## src/rtl/mux_arb_m.sv

```systemverilog
// N-channel registered mux/arbiter: fixed-select or round-robin into one output register.
// Optional feature macro MUX_ARB_COUNT_EN adds a 16-bit output-transfer counter (xfer_cnt).
module mux_arb_m #(
   parameter int unsigned WIDTH    = 8,
   parameter int unsigned CHANNELS = 4,
   localparam int unsigned SELW    = $clog2(CHANNELS)
) (
   input  logic                      clk,
   input  logic                      rst_n,
   input  logic [CHANNELS*WIDTH-1:0] in_data,
   input  logic [CHANNELS-1:0]       in_valid,
   output logic [CHANNELS-1:0]       in_ready,
   input  logic                      mode,
   input  logic [SELW-1:0]           sel,
   output logic [WIDTH-1:0]          out_data,
   output logic [SELW-1:0]           out_chan,
   output logic                      out_valid,
   input  logic                      out_ready
`ifdef MUX_ARB_COUNT_EN
   ,
   output logic [15:0]               xfer_cnt
`endif
);

   localparam int unsigned CNTW = 16;

   logic            load_en;
   logic            grant_vld;
   logic [SELW-1:0] grant;
   logic [SELW-1:0] ptr;
   logic            in_xfer;

   // Channel reached after stepping k places upward from base, modulo CHANNELS.
   function automatic logic [SELW-1:0] step_idx(input logic [SELW-1:0] base,
                                                input int unsigned     k);
      int unsigned sum;
      sum = (32'(base) + k) % CHANNELS;
      return SELW'(sum);
   endfunction

   assign load_en = !out_valid || out_ready;

   // Grant selection; round-robin walks down so the nearest requester after ptr wins.
   always_comb begin
      grant_vld = 1'b0;
      grant     = '0;
      if (!mode) begin
         for (int unsigned i = 0; i < CHANNELS; i++) begin
            if (sel == SELW'(i) && in_valid[i]) begin
               grant_vld = 1'b1;
               grant     = SELW'(i);
            end
         end
      end else begin
         for (int unsigned k = CHANNELS; k >= 1; k--) begin
            if (in_valid[step_idx(ptr, k)]) begin
               grant_vld = 1'b1;
               grant     = step_idx(ptr, k);
            end
         end
      end
   end

   always_comb begin
      in_ready = '0;
      for (int unsigned i = 0; i < CHANNELS; i++) begin
         in_ready[i] = load_en && grant_vld && (grant == SELW'(i));
      end
   end

   assign in_xfer = load_en && grant_vld;

   // Output register and fairness pointer.
   always_ff @(posedge clk or negedge rst_n) begin
      if (!rst_n) begin
         out_valid <= 1'b0;
         out_data  <= '0;
         out_chan  <= '0;
         ptr       <= SELW'(CHANNELS - 1);
      end else if (load_en) begin
         out_valid <= grant_vld;
         if (grant_vld) begin
            out_data <= in_data[32'(grant)*WIDTH +: WIDTH];
            out_chan <= grant;
            ptr      <= grant;
         end
      end
   end

`ifdef MUX_ARB_COUNT_EN
   always_ff @(posedge clk or negedge rst_n) begin
      if (!rst_n) begin
         xfer_cnt <= '0;
      end else if (out_valid && out_ready) begin
         xfer_cnt <= xfer_cnt + CNTW'(1);
      end
   end
`else
   localparam int unsigned UNUSED_CNTW = CNTW;
`endif

endmodule

```

## config.mk

```make
export PLATFORM = ihp-sg13g2
export DESIGN_NAME = mux_arb_m
export DESIGN_NICKNAME = d
export VERILOG_FILES = /design/src/rtl/mux_arb_m.sv
export SDC_FILE = /design/constraint.sdc
export NUM_CORES = 1
export LEC_CHECK = 0
export ABC_CLOCK_PERIOD_IN_PS = 2100
export BUFFER_PORTS_ARGS = -buffer_cell sg13g2_buf_2
export CAP_MARGIN = 40
export CORE_AREA = 22 22 85 88
export DETAILED_ROUTE_END_ITERATION = 8
export DIE_AREA = 0 0 107 110
export PLACE_DENSITY = 0.73
export SYNTH_ARGS = -nofsm -noshare
export SYNTH_HDL_FRONTEND = slang
export SYNTH_SLANG_ARGS = --single-unit
```

## constraint.sdc

```tcl
create_clock -name clk -period 2.1 [get_ports clk]
set_input_delay 0.105 -clock clk [delete_from_list [all_inputs] [get_ports clk]]
set_output_delay 0.105 -clock clk [all_outputs]
set_load 0.005 [all_outputs]
```

=== Yosys cells after proc, flatten, opt, wreduce, memory -nomap -nowiden ===
Index checks and enable logic that the tools add are counted.

* Register bits: 13
* Bits of input ports: 42
* Logic and storage cells: 58

* Mux-type cells: 25
* Reductions and logical operators: 14
* Magnitude comparators: 4
* $add $sub $neg: 4
* Equal/unequal tests: 6
* Shift-type cells: 1

{| class="wikitable"
|+ Operators with widths
! cell !! count
|-
| 32-bit by 6-bit indexed part select with 8-bit output || 1
|-
| 1-bit 2-to-1 mux || 14
|-
| 2-bit 2-to-1 mux || 7
|-
| 2-bit by 3-bit less-than comparator with 1-bit output, second input constant || 4
|-
| 1-bit logical AND || 9
|-
| 1-bit binary-select mux with 2-bit select || 4
|-
| 2-bit equality test, second input constant || 4
|-
| 2-bit by 1-bit adder with 2-bit output, second input constant || 2
|-
| 2-bit adder, second input constant || 2
|-
| 2-bit by 1-bit equality test with 1-bit output, second input constant || 2
|-
| 2-bit zero test || 2
|-
| 2-bit AND reduction || 1
|-
| 1-bit zero test || 1
|-
| 1-bit logical OR || 1
|}

=== Logic depth before layout (Yosys ltp) ===
Gate-level depths: netlist (run 1).

* Depth after elaboration: 10
* Depth in mapped cells: 8

=== Least setup slack after synthesis (run 1) ===
Ideal clock, no wire load.

* Path kind: reg2reg
* From: reg ptr[0]
* To: reg out_data[1]
* Required time: 1.978 ns
* Data arrival time: 1.069 ns
* Buffers on the path: 1
* Setup slack: 0.909 ns
* Library setup time: 0.122 ns
* Period minus slack after synthesis: 1.191 ns
* Stages on the path, launching flop included: 7
* Cells stage by stage: dfrbpq_1 -> a221oi_1 -> a21oi_1 -> o21ai_1 -> buf_8 -> mux4_1 -> mux2_1

* Cells in the longest elaborated chain, start to end: 9
* Elaborated cells between the ends (all ways): 24
* Classes of those cells: add/sub (4); shift (1); mux (18); reduce/logical (1)

{| class="wikitable"
|+ Ends and longest elaborated chain
! what !! RTL line !! RTL
|-
| start: declaration || 30 || <nowiki>logic [SELW-1:0] ptr;</nowiki>
|-
| start signal: assignment || 79 || <nowiki>ptr <= SELW'(CHANNELS - 1);</nowiki>
|-
| start signal: assignment || 85 || <nowiki>ptr <= grant;</nowiki>
|-
| 2-bit by 1-bit adder with 2-bit output || 37 || <nowiki>sum = (32'(base) + k) % CHANNELS;</nowiki>
|-
| 1-bit binary-select mux with 2-bit select || 56 || <nowiki>if (in_valid[step_idx(ptr, k)]) begin</nowiki>
|-
| 1-bit 2-to-1 mux (not written as such) || 56 ||
|-
| 2-bit 2-to-1 mux or 1-bit 2-to-1 mux (tied branches) (4 in series) || 56 ||
|-
| 2-bit 2-to-1 mux or 1-bit 2-to-1 mux (tied branches) || 47 || <nowiki>if (!mode) begin</nowiki>
|-
| 32-bit by 6-bit indexed part select with 8-bit output or 2-bit AND reduction (tied branches) || -- ||
|-
| end signal: assignment || 83 || <nowiki>out_data <= in_data[32'(grant)*WIDTH +: WIDTH];</nowiki>
|-
| end: declaration || 15 || <nowiki>output logic [WIDTH-1:0] out_data,</nowiki>
|}

Several ways; a longest one is shown, not always the timed one. The select of a mux whose other input is x is not followed.
A chain may end at the register's enable or synchronous reset.

=== Worst setup path in the final report (run 1) ===
* From: reg ptr[0]
* To: out in_ready[2]

* Cells in the longest elaborated chain, start to end: 10
* Elaborated cells between the ends (all ways): 25
* Classes of those cells: add/sub (4); eq/ne (1); mux (18); reduce/logical (2)

{| class="wikitable"
|+ Ends and longest elaborated chain
! what !! RTL line !! RTL
|-
| 2-bit by 1-bit adder with 2-bit output || 37 ||
|-
| 1-bit binary-select mux with 2-bit select || 56 ||
|-
| 1-bit 2-to-1 mux (not written as such) || 56 ||
|-
| 2-bit 2-to-1 mux or 1-bit 2-to-1 mux (tied branches) (4 in series) || 56 ||
|-
| 2-bit 2-to-1 mux or 1-bit 2-to-1 mux (tied branches) || 47 ||
|-
| 2-bit equality test or 1-bit logical AND (tied branches) || -- ||
|-
| 1-bit logical AND (*) || 67 || <nowiki>in_ready[i] = load_en && grant_vld && (grant == SELW'(i));</nowiki>
|-
| end: declaration || 12 || <nowiki>output logic [CHANNELS-1:0] in_ready,</nowiki>
|}

Mark *: on every way between the ends. The rest lies on a longest branch, timed or not. The select of a mux whose other input is x is not followed.

==> results of run 1 <==
-- sequential cells by signal (all words and copies together) (netlist names) --
signal,flops
out_data,8
ptr,2
out_chan,2
out_valid,1
-- cells by family (layout without fill, tap and decap cells) --
| kind of cell | count (synthesis) | in the layout |
|---|---|---|
| AO/OA/AOI/OAI | 14 | 14 |
| flip-flops | 13 | 13 |
| multiplexers | 19 | 19 |
| AND/OR/NAND/NOR | 25 | 25 |
| buffers and inverters | 8 | 69 |
-- worst min-delay path by stage --
stage                                  startpoint                      end  slack [ns]  cells after the start
after floorplan                             rst_n  out_chan[0]$_DFFE_PN0P_        0.20                      0
after global placement    out_chan[1]$_DFFE_PN0P_  out_chan[1]$_DFFE_PN0P_        0.29                      2
after detailed placement  out_chan[1]$_DFFE_PN0P_  out_chan[1]$_DFFE_PN0P_        0.28                      2
after CTS                               out_ready    out_valid$_DFFE_PN0P_        0.12                      3
after global routing                    out_ready    out_valid$_DFFE_PN0P_        0.14                      3
final                                   out_ready    out_valid$_DFFE_PN0P_        0.13                      3
-- layout make-up --
| cell class | count | share of cell area |
|---|---|---|
| Clock buffer | 3 | 0.0129 |
| Timing Repair Buffer | 62 | 0.261 |
| Clock inverter | 1 | 0.00257 |
| Multi-Input combinational cell | 58 | 0.414 |
| Sequential cell | 13 | 0.301 |
| Inverter | 3 | 0.00857 |
-- stage by stage --
stage / std cells / setup slack (ns)
after floorplan: 79 / 0.909
after global placement: 136 / 0.571
after detailed placement: 136 / 0.573
after CTS: 140 / 0.399
after global routing: 140 / 0.262
final: 140 / 0.415
-- layout by cell type (no fill, tap or decap) --
master / synthesis / final
sg13g2_a21o_1: 2 / 2
sg13g2_nor3_1: 1 / 1
sg13g2_buf_1: 0 / 5
sg13g2_o21ai_1: 4 / 4
sg13g2_dfrbpq_1: 13 / 13
sg13g2_and3_1: 1 / 1
sg13g2_nor2_1: 3 / 3
sg13g2_inv_2: 1 / 1
sg13g2_nand3b_1: 2 / 2
sg13g2_nor2_2: 1 / 1
sg13g2_a21oi_1: 5 / 5
sg13g2_mux2_1: 9 / 9
sg13g2_buf_2: 4 / 60
sg13g2_nand3_1: 2 / 2
sg13g2_a22oi_1: 2 / 2
sg13g2_nor2b_1: 3 / 3
sg13g2_nand2b_1: 5 / 5
sg13g2_nand2_1: 5 / 5
sg13g2_a221oi_1: 1 / 1
sg13g2_mux4_1: 8 / 8
sg13g2_inv_1: 2 / 3
sg13g2_and2_1: 2 / 2
sg13g2_mux2_2: 2 / 2
-- layer usage --
metal / vias to the layer above / GRT usage
Metal1: 430 / -
Metal2: 349 / 0.122
Metal3: 5 / 0.0739
Metal4: 0 / 0
Metal5: - / 0
-- worst register-to-register path, stage delays in order, from the launching register on --
cell and delay (ns):
sg13g2_dfrbpq_1 0.25, sg13g2_a221oi_1 0.16, sg13g2_a21oi_1 0.06, sg13g2_o21ai_1 0.30
sg13g2_buf_1 0.25, sg13g2_mux4_1 0.28, sg13g2_mux2_1 0.13
-- synthesized netlist by cell type --
cell type        instances  area share
sg13g2_nand3b_1          2       0.016
sg13g2_mux2_1            9        0.10
sg13g2_nor2_2            1      0.0068
sg13g2_a221oi_1          1      0.0091
sg13g2_and3_1            1      0.0080
sg13g2_dfrbpq_1         13        0.40
sg13g2_buf_2             4       0.023
sg13g2_mux4_1            8        0.19
sg13g2_inv_2             1      0.0046
sg13g2_nand3_1           2       0.011
sg13g2_a21oi_1           5       0.029
sg13g2_mux2_2            2       0.025
sg13g2_o21ai_1           4       0.023
sg13g2_a22oi_1           2       0.014
sg13g2_inv_1             2      0.0068
sg13g2_nor2_1            3       0.014
sg13g2_buf_8             1       0.015
sg13g2_a21o_1            2       0.016
sg13g2_nor2b_1           3       0.017
sg13g2_nand2b_1          5       0.029
sg13g2_nand2_1           5       0.023
sg13g2_nor3_1            1      0.0057
sg13g2_and2_1            2       0.011
-- power by group --
| group | internal [W] | switching [W] | total, W |
|---|---|---|---|
| registers | 0.000423 | 0.0000310 | 0.000454 |
| clock network | 0.0000302 | 0.0000509 | 0.0000812 |
| logic | 0.000166 | 0.0000983 | 0.000264 |
==> impl_metrics.ini, run 1 <==
[grt]
globalRouteOverflowTotal = 0
grt_max_degree = 9
grt_pass1_vias = 888
grt_antenna_before_repair = 0
wire_length_of_the_first_global_routing_pass_mm = 6.08
grt_usage = 0.0477

[worst_setup_path]
timing.critical_path.cells = a221oi_1, a21oi_1, o21ai_1, buf_1, nor2b_1, nor2b_1, buf_2
worst_path_max_stage_delay_ns = 0.30
critPathCapture = in_ready[2]
slowest_stage = sg13g2_o21ai_1
path_delay_family = compound AO/OA/AOI/OAI gates
worstSetupPathDepth = 7
worst-endpoint-required_ns = 2.00
crit-reg2reg-capture = out_data[2]$_DFFE_PN0P_
setup.worst_path.start_class = register
worstSetupStartpoint = ptr[0]$_DFFE_PN1P_
critPathArrivalTime_ns = 1.58
worstReg2RegStart = ptr[0]$_DFFE_PN1P_
path_max_fanout = 7
r2r_setup_slack_ns = 0.56
worstSetupEndpointType = primary output
worstSetupPathType = reg2out
worst_path_most_repeated_cell = sg13g2_nor2b_1
timing.critical_path.buf_inv = 2
ff2ff_path_depth = 6

[status]
run_status = complete, no violations

[floorplanning]
die_h_um = 110
n_tap_cell = 0
die_area_um2 = 11800
initial_core_utilization = 0.394
fp.coreArea_um2 = 4040
top_level_ports = 57
die_w_um = 107
num_rows = 17

[clock_tree]
ctsRootBufferMaster = sg13g2_buf_2
tritoncts = built
cts_sinks = 13
post_cts_resize_count = 0
holdBufCountCts = 0
ctsLongestPathBuffers = 2
postCtsSetupRepairBufs = 0
cts_inserted_buffers = 3
clock_tree.htree_level_count = 1
clk_pin_slew_worst_paths_ns = 0.08
later_pin_clock_latency_in_the_skew_report_ns = 0.17

[route]
dr.pass1.iters = 4
detailroute.wirelength.metal3_mm = 1.91
route.antenna.remaining_nets = 0
wl_per_cell_um = 30.1
post_drt_via_cell_ratio = 5.60
wl_metal2_mm = 2.29
drc = 0
via_count = 784
dr.max_layer_used = Metal4
metal4_length_um = 12
initialDrtViolationCount = 19
wirelength_mm = 4.21

[synth]
cell_area_after_synthesis_um2 = 1590
ys_seq_area_frac = 0.400
ys_types = 23
synthSimpleGateAreaFrac = 0.141
yosysWarnings = 1
postSynthRegisterBits = 13
muxShareOfSynthArea = 0.319
syn_avg_cell_area_um2 = 20.1
syn_inst = 79
postSynthNetCount = 121
synth_xor_area_frac = 0
main_combinational_cell_family_by_area_after_synthesis = multiplexers
synth_compound_gate_area_share = 0.0900

[power_and_ir_drop]
design_power_total_w = 0.000799
max-vdd-ir-drop_mv = 2.82
leakagePower_nw = 135
cellPowerDensity_nw_per_um2 = 377

[hold_path]
hp-class = in2reg

[timing]
hold-worst-slack_ns = 0.129
hold_violations = 0
timing.setup.tns_ns = 0
pins_over_their_fanout_limit = 0
timing.fmax_mhz = 593
timing.final.setup_violations = 0
timing.clock.skew_ns = 0.00221
worst-slew-pin-transition_ns = 0.341
final.period_utilization = 0.802
timing_max_transition_violations_final = 0
relSlewSlack = 0.864
rsz0062_at_grt = no
timing.final.crit_period_ns = 1.68

[layout]
layout.core_utilization = 0.524
layout-drive-gt1-share = 0.457
finalNetCount = 183
final_non_filler_cell_area_um2 = 2120
sequential_cell_area_um2 = 637
area.growth.synth_to_final_pct = 33.1
num_antenna_cells = 0
fill_cells = 227
multi_input_area_um2 = 876

[place]
place.detailed.hpwl_mm = 3.71
placement.cell_area_um2 = 2080
io_buffer_count = 56
globalplace.congestion = 0.562

[run]
cap_viol_max_count = 0
No activity file was read; power rests on OpenSTA's default activity.
==> run 2, diff against run 1 <==
ABC_CLOCK_PERIOD_IN_PS = 1600   (was 2100)
clock period = 1.6 ns   (was 2.1 ns; I/O delays follow)
==> run 2 against run 1 <==
  * Combinational power grew 33%
  * Clock-buffer cell count is the same
  * Register-to-register slack lost 0.25 ns
  * Critical path type unchanged
  * Worst setup slack lost 0.26 ns
  * Largest power group unchanged
  * Core utilization grew 0.63 points
  * Routed wire length grew 0.71%
  * Sequential power grew 30%
  * First-iteration DRC count grew 53%
  * Worst hold slack lost 0.038 ns
  * Final cell count grew 2.1%
==> impl_metrics.ini, run 2 (synthesized netlist as in run 1, its figures left out) <==
[layout]
fill_cells = 231
final_non_filler_cell_area_um2 = 2140
num_antenna_cells = 0
instances_no_fill = 143
regMostFlops = out_data
multi_input_area_um2 = 876
area.growth.synth_to_final_pct = 34.7
finalNetCount = 186
most-common-layout-cells = sg13g2_buf_2 (62), sg13g2_dfrbpq_1 (13), sg13g2_mux2_1 (9)
mostFrequentLayoutCell = sg13g2_buf_2
layout.core_utilization = 0.530
layout-drive-gt1-share = 0.462
largest_register_ff_count = 8
sequential_cell_area_um2 = 637
layout_top_registers = out_data x8, out_chan x2, ptr x2

[worst_setup_path]
worst_path_most_repeated_cell = sg13g2_nand2b_1
worstSetupPathType = reg2out
worst_path_max_stage_delay_ns = 0.26
setup.worst_path.start_class = register
worst-endpoint-required_ns = 1.52
critPathArrivalTime_ns = 1.37
timing.critical_path.cells = nand2b_1, a22oi_1, o21ai_1, nand2b_1, buf_1, nor3_1, buf_2
slowest_stage = sg13g2_dfrbpq_1
path_max_fanout = 7
worstSetupEndpointType = primary output

[timing]
timing.setup.tns_ns = 0
timing.fmax_mhz = 692
timing.final.setup_violations = 0
timing_max_transition_violations_final = 0
final.period_utilization = 0.903
hold_violations = 0
worst-slew-pin-transition_ns = 0.306
worst_slack_ns = 0.155
timing.clock.skew_ns = 0.00187
rsz0062_at_grt = no
pins_over_their_fanout_limit = 0
timing.final.crit_period_ns = 1.45
relSlewSlack = 0.878

[place]
place.detailed.hpwl_mm = 3.71
placement.cell_area_um2 = 2110
preCtsSetupSlack_ns = 0.267
placed_cells_incl_taps = 139
io_buffer_count = 56
globalplace.congestion = 0.573

[grt]
grt_antenna_before_repair = 0
grt_usage = 0.0486
globalRouteOverflowTotal = 0
wire_length_of_the_first_global_routing_pass_mm = 6.06
grt_pass1_vias = 848
grt_max_degree = 9

[floorplanning]
die_h_um = 110
die_area_um2 = 11800
n_tap_cell = 0
die_w_um = 107
top_level_ports = 57
num_rows = 17
initial_core_utilization = 0.394
fp.coreArea_um2 = 4040

[route]
dr.pass1.iters = 4
via_count = 820
wl_per_cell_um = 29.7
drc = 0
route.antenna.remaining_nets = 0
wirelength_mm = 4.24
post_drt_via_cell_ratio = 5.73
initialDrtViolationCount = 29

[power_and_ir_drop]
pwr-share-clk = 0.107
net-switching-power_w = 0.000240
max-vdd-ir-drop_mv = 2.88
cellPowerDensity_nw_per_um2 = 493
switching_share = 0.228
intPower_w = 0.000816
sequentialPowerShare = 0.561
leakagePower_nw = 132
share_comb_of_total_power = 0.333

[run]
cap_viol_max_count = 0

[status]
run_status = complete, no violations

[clock_tree]
tritoncts = built
cts_sinks = 13
ctsLongestPathBuffers = 2
ctsRootBufferMaster = sg13g2_buf_2
clk_pin_slew_worst_paths_ns = 0.08
postCtsSetupRepairBufs = 0
later_pin_clock_latency_in_the_skew_report_ns = 0.18
clock_tree.htree_level_count = 1
cts_inserted_buffers = 3

[hold_path]
hp-class = in2reg
==> run 2: final timing paths <==
kind                                              start  cells past startpoint  slack (ns)                 endpoint
worst max-delay path                 ptr[0]$_DFFE_PN1P_                      7        0.15              in_ready[3]
worst min-delay path                          out_ready                      3        0.09    out_valid$_DFFE_PN0P_
worst max register to register       ptr[0]$_DFFE_PN1P_                      7        0.31  out_data[7]$_DFFE_PN0P_
worst min register to register  out_chan[1]$_DFFE_PN0P_                      2        0.30  out_chan[1]$_DFFE_PN0P_
max in group asynchronous                         rst_n                      2        1.18  out_data[6]$_DFFE_PN0P_
min in group asynchronous                         rst_n                      1        0.14  out_data[5]$_DFFE_PN0P_
==> run 2: layout make-up <==
class / instances / share of cell area
clock buffers: 3 / 0.0127
clock inverters: 1 / 0.00254
flip-flops and latches: 13 / 0.297
repair buffers: 65 / 0.270
multi-input cells: 58 / 0.409
inverters: 3 / 0.00847
==> run 2: worst max-delay path: cells and delay by family, from the launching register on <==
kind / cells / cell delay (ns)
compound gates: 2 / 0.19
buf+inv: 2 / 0.30
flops: 1 / 0.26
simple gates: 3 / 0.45
==> run 2: timing repair <==
| action | 4_1_cts | 5_1_grt |
|---|---|---|
| hold buffers | 0 | 0 |
| gates resized for setup | 0 | 1 |
| endpoints found under the setup margin | 0 | 2 |
==> run 2: power groups by stage <==
stage	Combinational, W	Sequential, W	Clock [W]
after floorplan	0.000211	0.000598	0
after global routing	0.000381	0.000600	0.000125
after CTS	0.000356	0.000593	0.000113
after global placement	0.000346	0.000600	0
after detailed placement	0.000353	0.000604	0
final	0.000351	0.000592	0.000113
==> run 2: metrics by stage <==
step,hold slack [ns],power (W)
floorplan,0.177,0.000809
detailed placement,0.281,0.000958
CTS,0.0867,0.00106
global placement,0.284,0.000947
global route,0.0928,0.00111
finish,0.0906,0.00106
==> run 2: metal layers <==
layer / wire length (um) / vias up / GRT usage
Metal1: - / 437 / -
Metal2: 2250 / 377 / 0.121
Metal3: 1970 / 6 / 0.0783
Metal4: 20 / 0 / 0
Metal5: 0 / - / 0
==> run 3, diff against run 2 <==
ABC_CLOCK_PERIOD_IN_PS = 1370   (was 1600)
clock period = 1.37 ns   (was 1.6 ns; I/O delays follow)
==> run 3 against run 2 <==
  * First-iteration DRC count unchanged
  * Clock skew is 0.0065 ns higher
  * Register-to-register slack worse by 0.22 ns
  * Combinational power grew 24%
  * Total power grew 19%
  * Global-route usage is essentially flat
  * Worst setup slack got worse by 0.063 ns
  * Clock-buffer cell count unchanged
  * Critical endpoint is now out_data[2]$_DFFE_PN0P_
==> impl_metrics.ini, run 3 (synthesized netlist as in run 1, its figures left out) <==
[route]
wirelength_mm = 4.27
wl_per_cell_um = 28.7
route.antenna.remaining_nets = 0
post_drt_via_cell_ratio = 5.32
via_count = 792
drc = 0
initialDrtViolationCount = 29
dr.pass1.iters = 4

[place]
io_buffer_count = 56
placement.cell_area_um2 = 2100
globalplace.congestion = 0.564
preCtsSetupSlack_ns = 0.108
place.detailed.hpwl_mm = 3.68

[worst_setup_path]
ff2ff_path_depth = 7
critPathArrivalTime_ns = 1.34
worstReg2RegStart = ptr[0]$_DFFE_PN1P_
timing.critical_path.cells = a221oi_1, a21oi_1, o21ai_1, buf_8, buf_1, mux4_1, mux2_1
worst-endpoint-required_ns = 1.43
path_max_fanout = 7
worstSetupPathType = reg2reg
setup.worst_path.start_class = register
worstSetupEndpointType = register
worst_path_max_stage_delay_ns = 0.24
r2r_setup_slack_ns = 0.09
slowest_stage = sg13g2_mux4_1
worstSetupStartpoint = ptr[0]$_DFFE_PN1P_
crit-reg2reg-capture = out_data[2]$_DFFE_PN0P_

[layout]
most-common-layout-cells = sg13g2_buf_2 (62), sg13g2_dfrbpq_1 (12), sg13g2_buf_1 (10)
finalNetCount = 192
num_antenna_cells = 0
final_non_filler_cell_area_um2 = 2210
mostFrequentLayoutCell = sg13g2_buf_2
layout_top_registers = out_data x8, out_chan x2, ptr x2
layout-drive-gt1-share = 0.463
largest_register_ff_count = 8
fill_cells = 227
multi_input_area_um2 = 876
regMostFlops = out_data
area.growth.synth_to_final_pct = 39.0
sequential_cell_area_um2 = 639

[hold_path]
timing.hold.worst_path_depth = 3
hp-class = in2reg
holdPathEnd = out_valid$_DFFE_PN0P_
hold_path.startpoint = out_ready

[floorplanning]
fp.coreArea_um2 = 4040
num_rows = 17
n_tap_cell = 0
die_h_um = 110
initial_core_utilization = 0.394
top_level_ports = 57
die_w_um = 107
die_area_um2 = 11800

[power_and_ir_drop]
cellPowerDensity_nw_per_um2 = 567
design_power_total_w = 0.00126
leakagePower_nw = 129
max-vdd-ir-drop_mv = 4.42

[timing]
relSlewSlack = 0.919
timing.final.crit_period_ns = 1.28
rsz0062_at_grt = yes
timing.fmax_mhz = 782
timing_max_transition_violations_final = 0
worst-slew-pin-transition_ns = 0.204
timing.final.setup_violations = 0
worst_slack_ns = 0.0916
timing.clock.skew_ns = 0.00834
hold_violations = 0
pins_over_their_fanout_limit = 0
final.period_utilization = 0.933

[grt]
grt_max_degree = 9
wire_length_of_the_first_global_routing_pass_mm = 6.17
grt_antenna_before_repair = 0
grt_usage = 0.0489
globalRouteOverflowTotal = 0
grt_pass1_vias = 853

[clock_tree]
ctsLongestPathBuffers = 2
tritoncts = built
clk_pin_slew_worst_paths_ns = 0.08
cts_sinks = 13
ctsRootBufferMaster = sg13g2_buf_2
holdBufCountCts = 0
later_pin_clock_latency_in_the_skew_report_ns = 0.17
clock_tree.htree_level_count = 1
cts_inserted_buffers = 3

[run]
cap_viol_max_count = 0

[status]
run_status = complete, no violations
[run 3: layout make-up]
type	instances	area share
multi-input cells	58	0.396
repair buffers	71	0.292
flip-flops and latches	13	0.289
clock buffers	3	0.0123
inverters	3	0.00820
clock inverters	1	0.00246
[run 3: power breakdown]
| part | switching, W | internal [W] |
|---|---|---|
| clock network | 0.0000782 | 0.0000464 |
| logic | 0.000158 | 0.000277 |
| registers | 0.0000455 | 0.000649 |
| total | 0.000282 | 0.000973 |
[run 3: worst max-delay path by stage]
| stage | to | slack, ns | cells past startpoint |
|---|---|---|---|
| 3_3_place_gp | out_data[3]$_DFFE_PN0P_ | 0.13 | 6 |
| 4_1_cts | in_ready[2] | 0.02 | 7 |
| 5_1_grt | in_ready[2] | -0.008 | 7 |
| 2_1_floorplan | out_data[1]$_DFFE_PN0P_ | 0.18 | 6 |
| 3_5_place_dp | out_data[3]$_DFFE_PN0P_ | 0.11 | 6 |
| 6_report | out_data[2]$_DFFE_PN0P_ | 0.09 | 7 |
[run 3: metal layers]
metal	vias up	global-route usage	wire, um
Metal1	449	-	-
Metal2	339	0.121	2290
Metal3	4	0.0790	1970
Metal4	0	0	15
Metal5	-	0	0
[run 3: repair_timing]
action	CTS	global route
endpoints found under the setup margin	2	3
pin swaps	0	1
setup buffers	2	5
gates resized for setup	1	4
[run 3: critical path: cells and delay by family, from the launching register on]
family | cells | cell delay, ns
buffers and inverters | 2 | 0.21
flip-flops | 1 | 0.23
multiplexers | 2 | 0.36
AO/OA/AOI/OAI | 3 | 0.36
[run 3: metrics by stage]
step | instances | hold WS (ns) | TNS, ns | utilization
after floorplan | 79 | 0.166 | 0 | -
after global placement | 138 | 0.276 | 0 | 0.520
after detailed placement | 138 | 0.278 | 0 | 0.520
after CTS | 144 | 0.0964 | 0 | 0.535
after global routing | 149 | 0.104 | -0.00785 | 0.547
final | 149 | 0.0960 | 0 | 0.547
